$ cat config.mk
export PLATFORM = ihp-sg13g2
export DESIGN_NAME = pacman_death_ctrl
export DESIGN_NICKNAME = d
export VERILOG_FILES = /design/src/rtl/pacman_death_ctrl.sv
export SDC_FILE = /design/constraint.sdc
export NUM_CORES = 1
export LEC_CHECK = 0
export BUFFER_PORTS_ARGS = -buffer_cell sg13g2_buf_2
export CORE_ASPECT_RATIO = 0.8
export CORE_UTILIZATION = 45
export CTS_BUF_LIST = sg13g2_buf_16
export DETAILED_ROUTE_END_ITERATION = 6
export GPL_TIMING_DRIVEN = 0
export SYNTH_ARGS = -nofsm -noshare
export SYNTH_HDL_FRONTEND = slang
export SYNTH_SLANG_ARGS = --single-unit
export TNS_END_PERCENT = 1
$ cat constraint.sdc
create_clock -name frame_clk -period 4.1 [get_ports frame_clk]
set_input_delay 1.23 -clock frame_clk [delete_from_list [all_inputs] [get_ports frame_clk]]
set_output_delay 1.23 -clock frame_clk [all_outputs]
set_load 0.01 [all_outputs]
$ cat src/rtl/pacman_death_ctrl.sv
// Pac-Man death controller: ghost collision detection, death animation, lives, respawn and game over.
// Optional macro PACMAN_EXTRA_LIFE_EN adds the Score_Milestone one-shot extra-life input.
module pacman_death_ctrl #(
  parameter int HIT_DIST     = 6,
  parameter int DEATH_FRAMES = 120,
  parameter int GRACE_FRAMES = 60,
  parameter int START_LIVES  = 3
) (
  input  logic        Reset,
  input  logic        frame_clk,
  input  logic [9:0]  BallX,
  input  logic [9:0]  BallY,
  input  logic [39:0] GhostX,
  input  logic [39:0] GhostY,
  input  logic [3:0]  Ghost_Frightened,
`ifdef PACMAN_EXTRA_LIFE_EN
  input  logic        Score_Milestone,
`endif
  output logic        Kill,
  output logic        Respawn,
  output logic [3:0]  Ghost_Eaten,
  output logic [1:0]  Lives,
  output logic [2:0]  Death_Anim_Frame,
  output logic        Game_Over
);

  localparam int CNT_W = (DEATH_FRAMES > GRACE_FRAMES) ? $clog2(DEATH_FRAMES) : $clog2(GRACE_FRAMES);
  localparam logic [CNT_W-1:0] DEATH_INIT = CNT_W'(DEATH_FRAMES - 1);
  localparam logic [CNT_W-1:0] GRACE_INIT = CNT_W'(GRACE_FRAMES - 1);
  localparam logic [9:0]       HIT_LIM    = 10'(HIT_DIST);
  localparam logic [1:0]       LIVES_INIT = 2'(START_LIVES);

  typedef enum logic [2:0] {ALIVE, DYING, RESPAWN, GRACE, GAME_OVER} state_t;

  state_t           state, state_next;
  logic [CNT_W-1:0] count, count_next;
  logic [3:0]       anim_sub, anim_sub_next;
  logic [2:0]       anim_next;
  logic [1:0]       lives_base, lives_next;
  logic             kill_next, respawn_next, game_over_next;
  logic [3:0]       eaten_next;
  logic [3:0]       hit, edible;
  logic             lethal;

  // Unsigned distance without wrap: larger minus smaller.
  function automatic logic [9:0] abs_diff(input logic [9:0] a, input logic [9:0] b);
    return (a > b) ? (a - b) : (b - a);
  endfunction

  always_comb begin
    hit    = '0;
    edible = '0;
    lethal = 1'b0;
    for (int i = 0; i < 4; i++) begin
      hit[i]    = (abs_diff(BallX, GhostX[10*i +: 10]) < HIT_LIM) &&
                  (abs_diff(BallY, GhostY[10*i +: 10]) < HIT_LIM);
      edible[i] = hit[i] && Ghost_Frightened[i];
      lethal    = lethal || (hit[i] && !Ghost_Frightened[i]);
    end
  end

`ifdef PACMAN_EXTRA_LIFE_EN
  // The bonus lands before any end-of-dying decrement on the same edge.
  logic extra_used, bonus;
  assign bonus = Score_Milestone && !extra_used && (state != GAME_OVER);

  always_ff @(posedge frame_clk or posedge Reset) begin
    if (Reset)      extra_used <= 1'b0;
    else if (bonus) extra_used <= 1'b1;
  end

  always_comb begin
    lives_base = Lives;
    if (bonus) lives_base = (Lives == 2'd3) ? 2'd3 : Lives + 2'd1;
  end
`else
  always_comb begin
    lives_base = Lives;
  end
`endif

  always_ff @(posedge frame_clk or posedge Reset) begin
    if (Reset) begin
      state            <= GRACE;
      count            <= GRACE_INIT;
      anim_sub         <= 4'd0;
      Lives            <= LIVES_INIT;
      Kill             <= 1'b0;
      Respawn          <= 1'b0;
      Ghost_Eaten      <= 4'd0;
      Death_Anim_Frame <= 3'd0;
      Game_Over        <= 1'b0;
    end else begin
      state            <= state_next;
      count            <= count_next;
      anim_sub         <= anim_sub_next;
      Lives            <= lives_next;
      Kill             <= kill_next;
      Respawn          <= respawn_next;
      Ghost_Eaten      <= eaten_next;
      Death_Anim_Frame <= anim_next;
      Game_Over        <= game_over_next;
    end
  end

  always_comb begin
    state_next     = state;
    count_next     = count;
    anim_sub_next  = anim_sub;
    anim_next      = Death_Anim_Frame;
    lives_next     = lives_base;
    kill_next      = Kill;
    respawn_next   = 1'b0;
    eaten_next     = 4'd0;
    game_over_next = Game_Over;

    case (state)
      ALIVE: begin
        kill_next = 1'b0;
        if (lethal) begin
          state_next    = DYING;
          kill_next     = 1'b1;
          count_next    = DEATH_INIT;
          anim_sub_next = 4'd0;
          anim_next     = 3'd0;
        end else begin
          eaten_next = edible;
        end
      end

      DYING: begin
        kill_next = 1'b1;
        if (count == '0) begin
          if (lives_base <= 2'd1) begin
            lives_next     = 2'd0;
            state_next     = GAME_OVER;
            game_over_next = 1'b1;
            anim_next      = 3'd7;
          end else begin
            lives_next   = lives_base - 2'd1;
            state_next   = RESPAWN;
            respawn_next = 1'b1;
            anim_next    = 3'd0;
          end
        end else begin
          count_next    = count - 1'b1;
          anim_sub_next = anim_sub + 4'd1;
          if (anim_sub == 4'd15 && Death_Anim_Frame != 3'd7)
            anim_next = Death_Anim_Frame + 3'd1;
        end
      end

      RESPAWN: begin
        kill_next  = 1'b0;
        state_next = GRACE;
        count_next = GRACE_INIT;
      end

      GRACE: begin
        kill_next = 1'b0;
        if (count == '0) state_next = ALIVE;
        else             count_next = count - 1'b1;
      end

      GAME_OVER: begin
        kill_next      = 1'b1;
        game_over_next = 1'b1;
        anim_next      = 3'd7;
      end

      default: begin
        state_next = GRACE;
        count_next = GRACE_INIT;
      end
    endcase
  end

endmodule

* Yosys cells after proc, flatten, opt, wreduce, memory -nomap -nowiden *
Index checks and enable logic that the tools add are counted.

storage, ports and cells
  bits in registers = 26
  latch bits = 0
  bits in writable memories = 0
  memory bits (read-only) = 0
  output and inout bits = 12
  logic and storage cells = 130
  memories kept = 0

operators by class
  add/sub/neg operators = 20
  multiply operators = 0
  divide/modulo/power cells = 0
  magnitude comparators = 17
  equality and inequality tests = 13
  shift operators = 0
  multiplexer cells = 35
  bitwise logic cells = 1
  reductions and logical operators = 35

operators by type and width
  operator                                                      count
  subtractor 10 bit                                             16
  greater-than comparator 10 bit                                8
  less-than comparator 10 x 3 -> 1 bit (second input constant)  8
  2-to-1 mux 10 bit                                             8
  2-to-1 mux 3 bit                                              8
  one-hot mux 7 bit (3 select lines)                            1
  2-to-1 mux 4 bit                                              4
  2-to-1 mux 7 bit                                              2
  logical AND 1 bit                                             13
  inequality test 2 bit (second input constant)                 6
  one-hot mux 3 bit (4 select lines)                            1
  AND reduction 3 bit                                           4
  one-hot mux 3 bit (3 select lines)                            1
  one-hot mux 4 bit (2 select lines)                            1
  zero test 7 bit                                               1
  subtractor 7 x 1 -> 7 bit (second input constant)             1
  == test 3 x 2 -> 1 bit (second input constant)                2
  2-to-1 mux 1 bit                                              6
  inequality test 3 bit (second input constant)                 2
  nonzero test 3 bit                                            2
  OR reduction 2 bit                                            3
  adder 4 x 1 -> 4 bit (second input constant)                  1
  == test 4 bit (second input constant)                         1
  zero test 1 bit                                               4
  other kinds (14)                                              17

* Depth between registers and ports, before layout *
  depth in word-level cells = 10
  gate-level depth with buffers = 21
  mapped depth without buffers = 13

* Least setup slack after synthesis *
Ideal clock, no wire load.

  path type = input -> register
  start = input BallY[2]
  end = register Death_Anim_Frame[0]
  setup time = 0.118 ns
  arrival = 3.322 ns
  data required time = 3.982 ns
  slack = 0.659 ns
  stages = 18
  path buffers = 5
  cell sequence = buf_16 nor2b_1 buf_2 a221oi_1 a221oi_1 buf_1 a221oi_1 buf_4 or2_2 buf_8 or4_1 a221oi_1 and4_1 and4_1 nand4_1 and4_2 a21o_2 mux2_1

on the way
  longest elaborated chain between the ends = 10
  elaborated cells between the ends (all ways) = 33
  classes of those cells = 8 x add/sub; 8 x order compare; 1 x eq/ne; 4 x mux; 12 x reduce/logical

RTL lines
  what                                                                        RTL line  text
  start: declaration                                                          12        input logic [9:0] BallY,
  subtractor 10 bit / greater-than comparator 10 bit (equally long branches)  47        return (a > b) ? (a - b) : (b - a);
  2-to-1 mux 10 bit                                                           47
  less-than comparator 10 x 3 -> 1 bit                                        56        (abs_diff(BallY, GhostY[10*i +: 10]) < HIT_LIM);
  logical AND 1 bit                                                           55        hit[i] = (abs_diff(BallX, GhostX[10*i +: 10]) < HIT_LIM) &&
  logical AND 1 bit                                                           58        lethal = lethal || (hit[i] && !Ghost_Frightened[i]);
  logical OR 1 bit (2 in series)                                              58
  logical OR 1 bit *                                                          58
  inequality test 2 bit (no source line) *                                    --
  AND reduction 3 bit (no source line) *                                      --
  end signal: assignment                                                      101       Death_Anim_Frame <= anim_next;
  end: declaration                                                            23        output logic [2:0] Death_Anim_Frame,

Every way passes the cells marked *; elsewhere a longest branch is shown, timed or not.
A chain may end at the register's enable or synchronous reset.

* Worst setup path in the final report *
  start = input BallX[3]
  end = register Death_Anim_Frame[0]

on the way
  longest elaborated chain between the ends = 10
  elaborated cells between the ends (all ways) = 33
  classes of those cells = 8 x add/sub; 8 x order compare; 1 x eq/ne; 4 x mux; 12 x reduce/logical

RTL lines
  what                                                                        RTL line  text
  start: declaration                                                          11        input logic [9:0] BallX,
  subtractor 10 bit / greater-than comparator 10 bit (equally long branches)  47
  2-to-1 mux 10 bit                                                           47
  less-than comparator 10 x 3 -> 1 bit                                        55
  logical AND 1 bit                                                           55
  logical AND 1 bit                                                           58
  logical OR 1 bit (2 in series)                                              58
  logical OR 1 bit *                                                          58
  inequality test 2 bit (no source line) *                                    --
  AND reduction 3 bit (no source line) *                                      --

Marks and branches as above.

==> flow_metrics.tcl <==
set metrics [dict create \
    num-fill-cells 2593 \
    cp.arrival_ns 4.01 \
    r2r_slack_ns 2.18 \
    grt_pass1_vias 12265 \
    yosysWarnings 1 \
    fin_cells 1881 \
    power_leakage_nw 1350 \
    setup_viol 0 \
    yosys.cell_types.count 40 \
    clk_latency_ns 0.14 \
    post_drt_wl_per_cell_um 28.0 \
    htreeDepth 2 \
    dr_wl_metal4_um 3430 \
    die_area_mm2 0.0567 \
    wl_um 52700 \
    min_to "Game_Over$_DFFE_PP0P_" \
    synth_seq_cells 26 \
    io-pin-count 118 \
    numCtsBuffers 5 \
    hold_start "Game_Over$_DFFE_PP0P_" \
    syn_inst 1757 \
    post-route-period-util_pct 97.4 \
    crit_start "BallX[3]" \
    design_area_mm2 0.0199 \
    drv_slew 0 \
    avgSynthCellArea_um2 10.6 \
    coreArea_mm2 0.0403 \
    r2r_cells 14 \
    drive_gt1_share_pct 11.5 \
    overflow 0 \
    vdd_drop_max_mv 1.62 \
    final_core_util_pct 49.4 \
    drv_fanout 0 \
    syn_to_final_growth_pct 7.24 \
    drt_iter0_markers 1234 \
    cts_tree "done" \
    grt_max_degree 9 \
    fin_skew_ns 0.00209 \
    fp.dieH_um 217 \
    antenna_found_initial 0 \
    placed_cell_area_mm2 0.0194 \
    wl_metal2_um 24300 \
    rsz0062_at_grt "no" \
    worst_slew_pin_slew_ns 0.304 \
    cts_sinks 26 \
    crit_required_ns 4.12 \
    grt_pass1_wl_um 80400 \
    start_kind "input pin" \
    hold_class "reg -> reg" \
    hold_depth 1 \
    clockBufferDepth 2 \
    drc 0 \
    fmax_mhz 250 \
    gp_congestion 0.513 \
    final_antenna_net_count 0 \
    regToRegEndpoint "Death_Anim_Frame[0]$_DFFE_PP0P_" \
    cts-root-buf "buf_16" \
    num_antenna_cells 0 \
    port_buffers 40 \
    powerDensity_mw_per_mm2 77.6 \
    via_per_inst 6.85 \
    die_w_um 262 \
    nets 1987 \
    syn_area_mm2 0.0185 \
    num_rows 47 \
    drt-pass1-iter-count 5 \
    hold_viol 0 \
    dpl.cell_count 1865 \
    dpl.hpwl_um 44700 \
    regToRegStartpoint "count[0]$_DFFE_PP1P_" \
    p_total_w 0.00154 \
    slew_headroom_pct 87.9 \
    fin_crit_ns 3.99 \
    tapCellCount 0 \
    outcome "complete, no violations" \
    routed-wl-metal3_um 24800 \
    start_util_pct 46.1 \
    worstSetupPathType "in -> reg" \
    syn-num-nets 1863 \
    ys_seq_area_share_pct 6.87 \
    crit_path_max_fanout 8 \
    cap_violations 0 \
    grt_use_total_pct 11.7 \
    clk_pin_slew_ns 0.02 \
    routed-via-count 12883 \
    end_kind "flop" \
    tns_ns 0 \
]
==> cells in the mapped netlist (all sizes together) <==
master    n  share of area (%)
mux2     34                3.3
or3      19                1.3
a22oi    33                1.9
xor2     29                2.3
o21ai   154                7.5
nor2b    71                3.5
nand4    40                2.3
buf     230                 13
nand2   159                6.2
nand3    76                3.7
dfrbpq   26                6.9
nor4     47                2.9
nand2b   75                3.7
and2     42                2.1
and3     15                1.0
xnor2    67                5.2
nor3     61                3.0
nand3b   17                1.2
nor2    135                5.3
or4      22                1.7
a21oi   132                6.5
mux4      3               0.62
a21o     41                2.8
or2      40                2.0
a221oi   64                5.0
inv     101                3.0
and4     24                1.9
==> flip-flops by register name (all words and copies together) (netlist names), 2 cells and up <==
name and flops:
count 7, state 3, Death_Anim_Frame 3, Lives 2
anim_sub 4, Ghost_Eaten 4
==> per-stage QoR <==
stage	hold WS (ns)	worst slack [ns]
finish	0.279	0.105
global route	0.299	0.00444
global placement	0.271	0.0975
CTS	0.283	0.00644
floorplan	0.278	0.659
detailed placement	0.276	-0.511
==> cell usage in the layout, fill, tap and decap left out, types with 47 or more instances in the layout <==
cell,instances
nor2b_1,69
buf_4,47
buf_2,115
inv_1,94
nand2b_1,75
nor3_1,61
a21oi_1,129
buf_1,164
xnor2_1,67
nor2_1,132
nand3_1,76
o21ai_1,154
nand2_1,159
a221oi_1,64
==> what timing repair did <==
| item | in CTS | in global routing |
|---|---|---|
| hold buffers | 0 | 0 |
| setup endpoints to repair | 20 | 20 |
| resized for setup | 19 | 29 |
| pin swaps | 5 | 7 |
| setup buffers | 2 | 7 |
==> cell families after synthesis <==
family	Yosys count	share of synthesized area (%)
muxes	37	3.94
AOI/OAI and AO/OA	424	23.8
xor gates and xnor gates	96	7.51
buffers and inverters	331	16.0
DFF	26	6.87
and+or+nand+nor	843	41.8
==> worst max path at each step <==
| stage | end | slack (ns) | cells past startpoint |
|---|---|---|---|
| after detailed placement | Death_Anim_Frame[0]$_DFFE_PP0P_ | -0.51 | 20 |
| after global placement | Death_Anim_Frame[0]$_DFFE_PP0P_ | 0.1 | 17 |
| final | Death_Anim_Frame[0]$_DFFE_PP0P_ | 0.11 | 20 |
| after floorplan | Death_Anim_Frame[0]$_DFFE_PP0P_ | 0.66 | 18 |
| after global routing | Ghost_Eaten[2]$_DFF_PP0_ | 0.004 | 18 |
| after CTS | Ghost_Eaten[2]$_DFF_PP0_ | 0.006 | 21 |
==> worst max-delay path, stage by stage <==
cell	delay, ns
buf_2	0.12
buf_4	0.11
buf_4	0.11
inv_2	0.08
buf_2	0.19
a21oi_1	0.09
o21ai_1	0.11
nand3_1	0.11
buf_2	0.12
o21ai_1	0.11
buf_4	0.12
buf_1	0.18
mux2_1	0.23
a21oi_1	0.08
nand4_1	0.17
nor4_2	0.23
a22oi_1	0.15
and4_2	0.16
a21o_2	0.16
mux2_1	0.13
==> layer usage <==
layer	global-route usage, %	vias to the layer above	share of wire, %
Metal1	-	6336	-
Metal2	26.9	5940	46
Metal3	20.2	590	47
Metal4	0.377	17	6.5
Metal5	0.115	-	0.36
==> layout make-up <==
class	instances	area, um^2	area share, %
inverter	101	566	2.85
clock buffer	5	227	1.14
clock inverter	2	10.9	0.0547
sequential	26	1270	6.40
multi-input combinational	1400	14400	72.2
buffer	230	2400	12.1
timing repair buffer	117	1050	5.28
==> report_power, final <==
| group | internal, W | switching (W) |
|---|---|---|
| sequential | 0.000337 | 0 |
| clock | 0.000179 | 0.0000753 |
| combinational | 0.000409 | 0.000543 |
No activity file was read; power rests on OpenSTA's default activity.
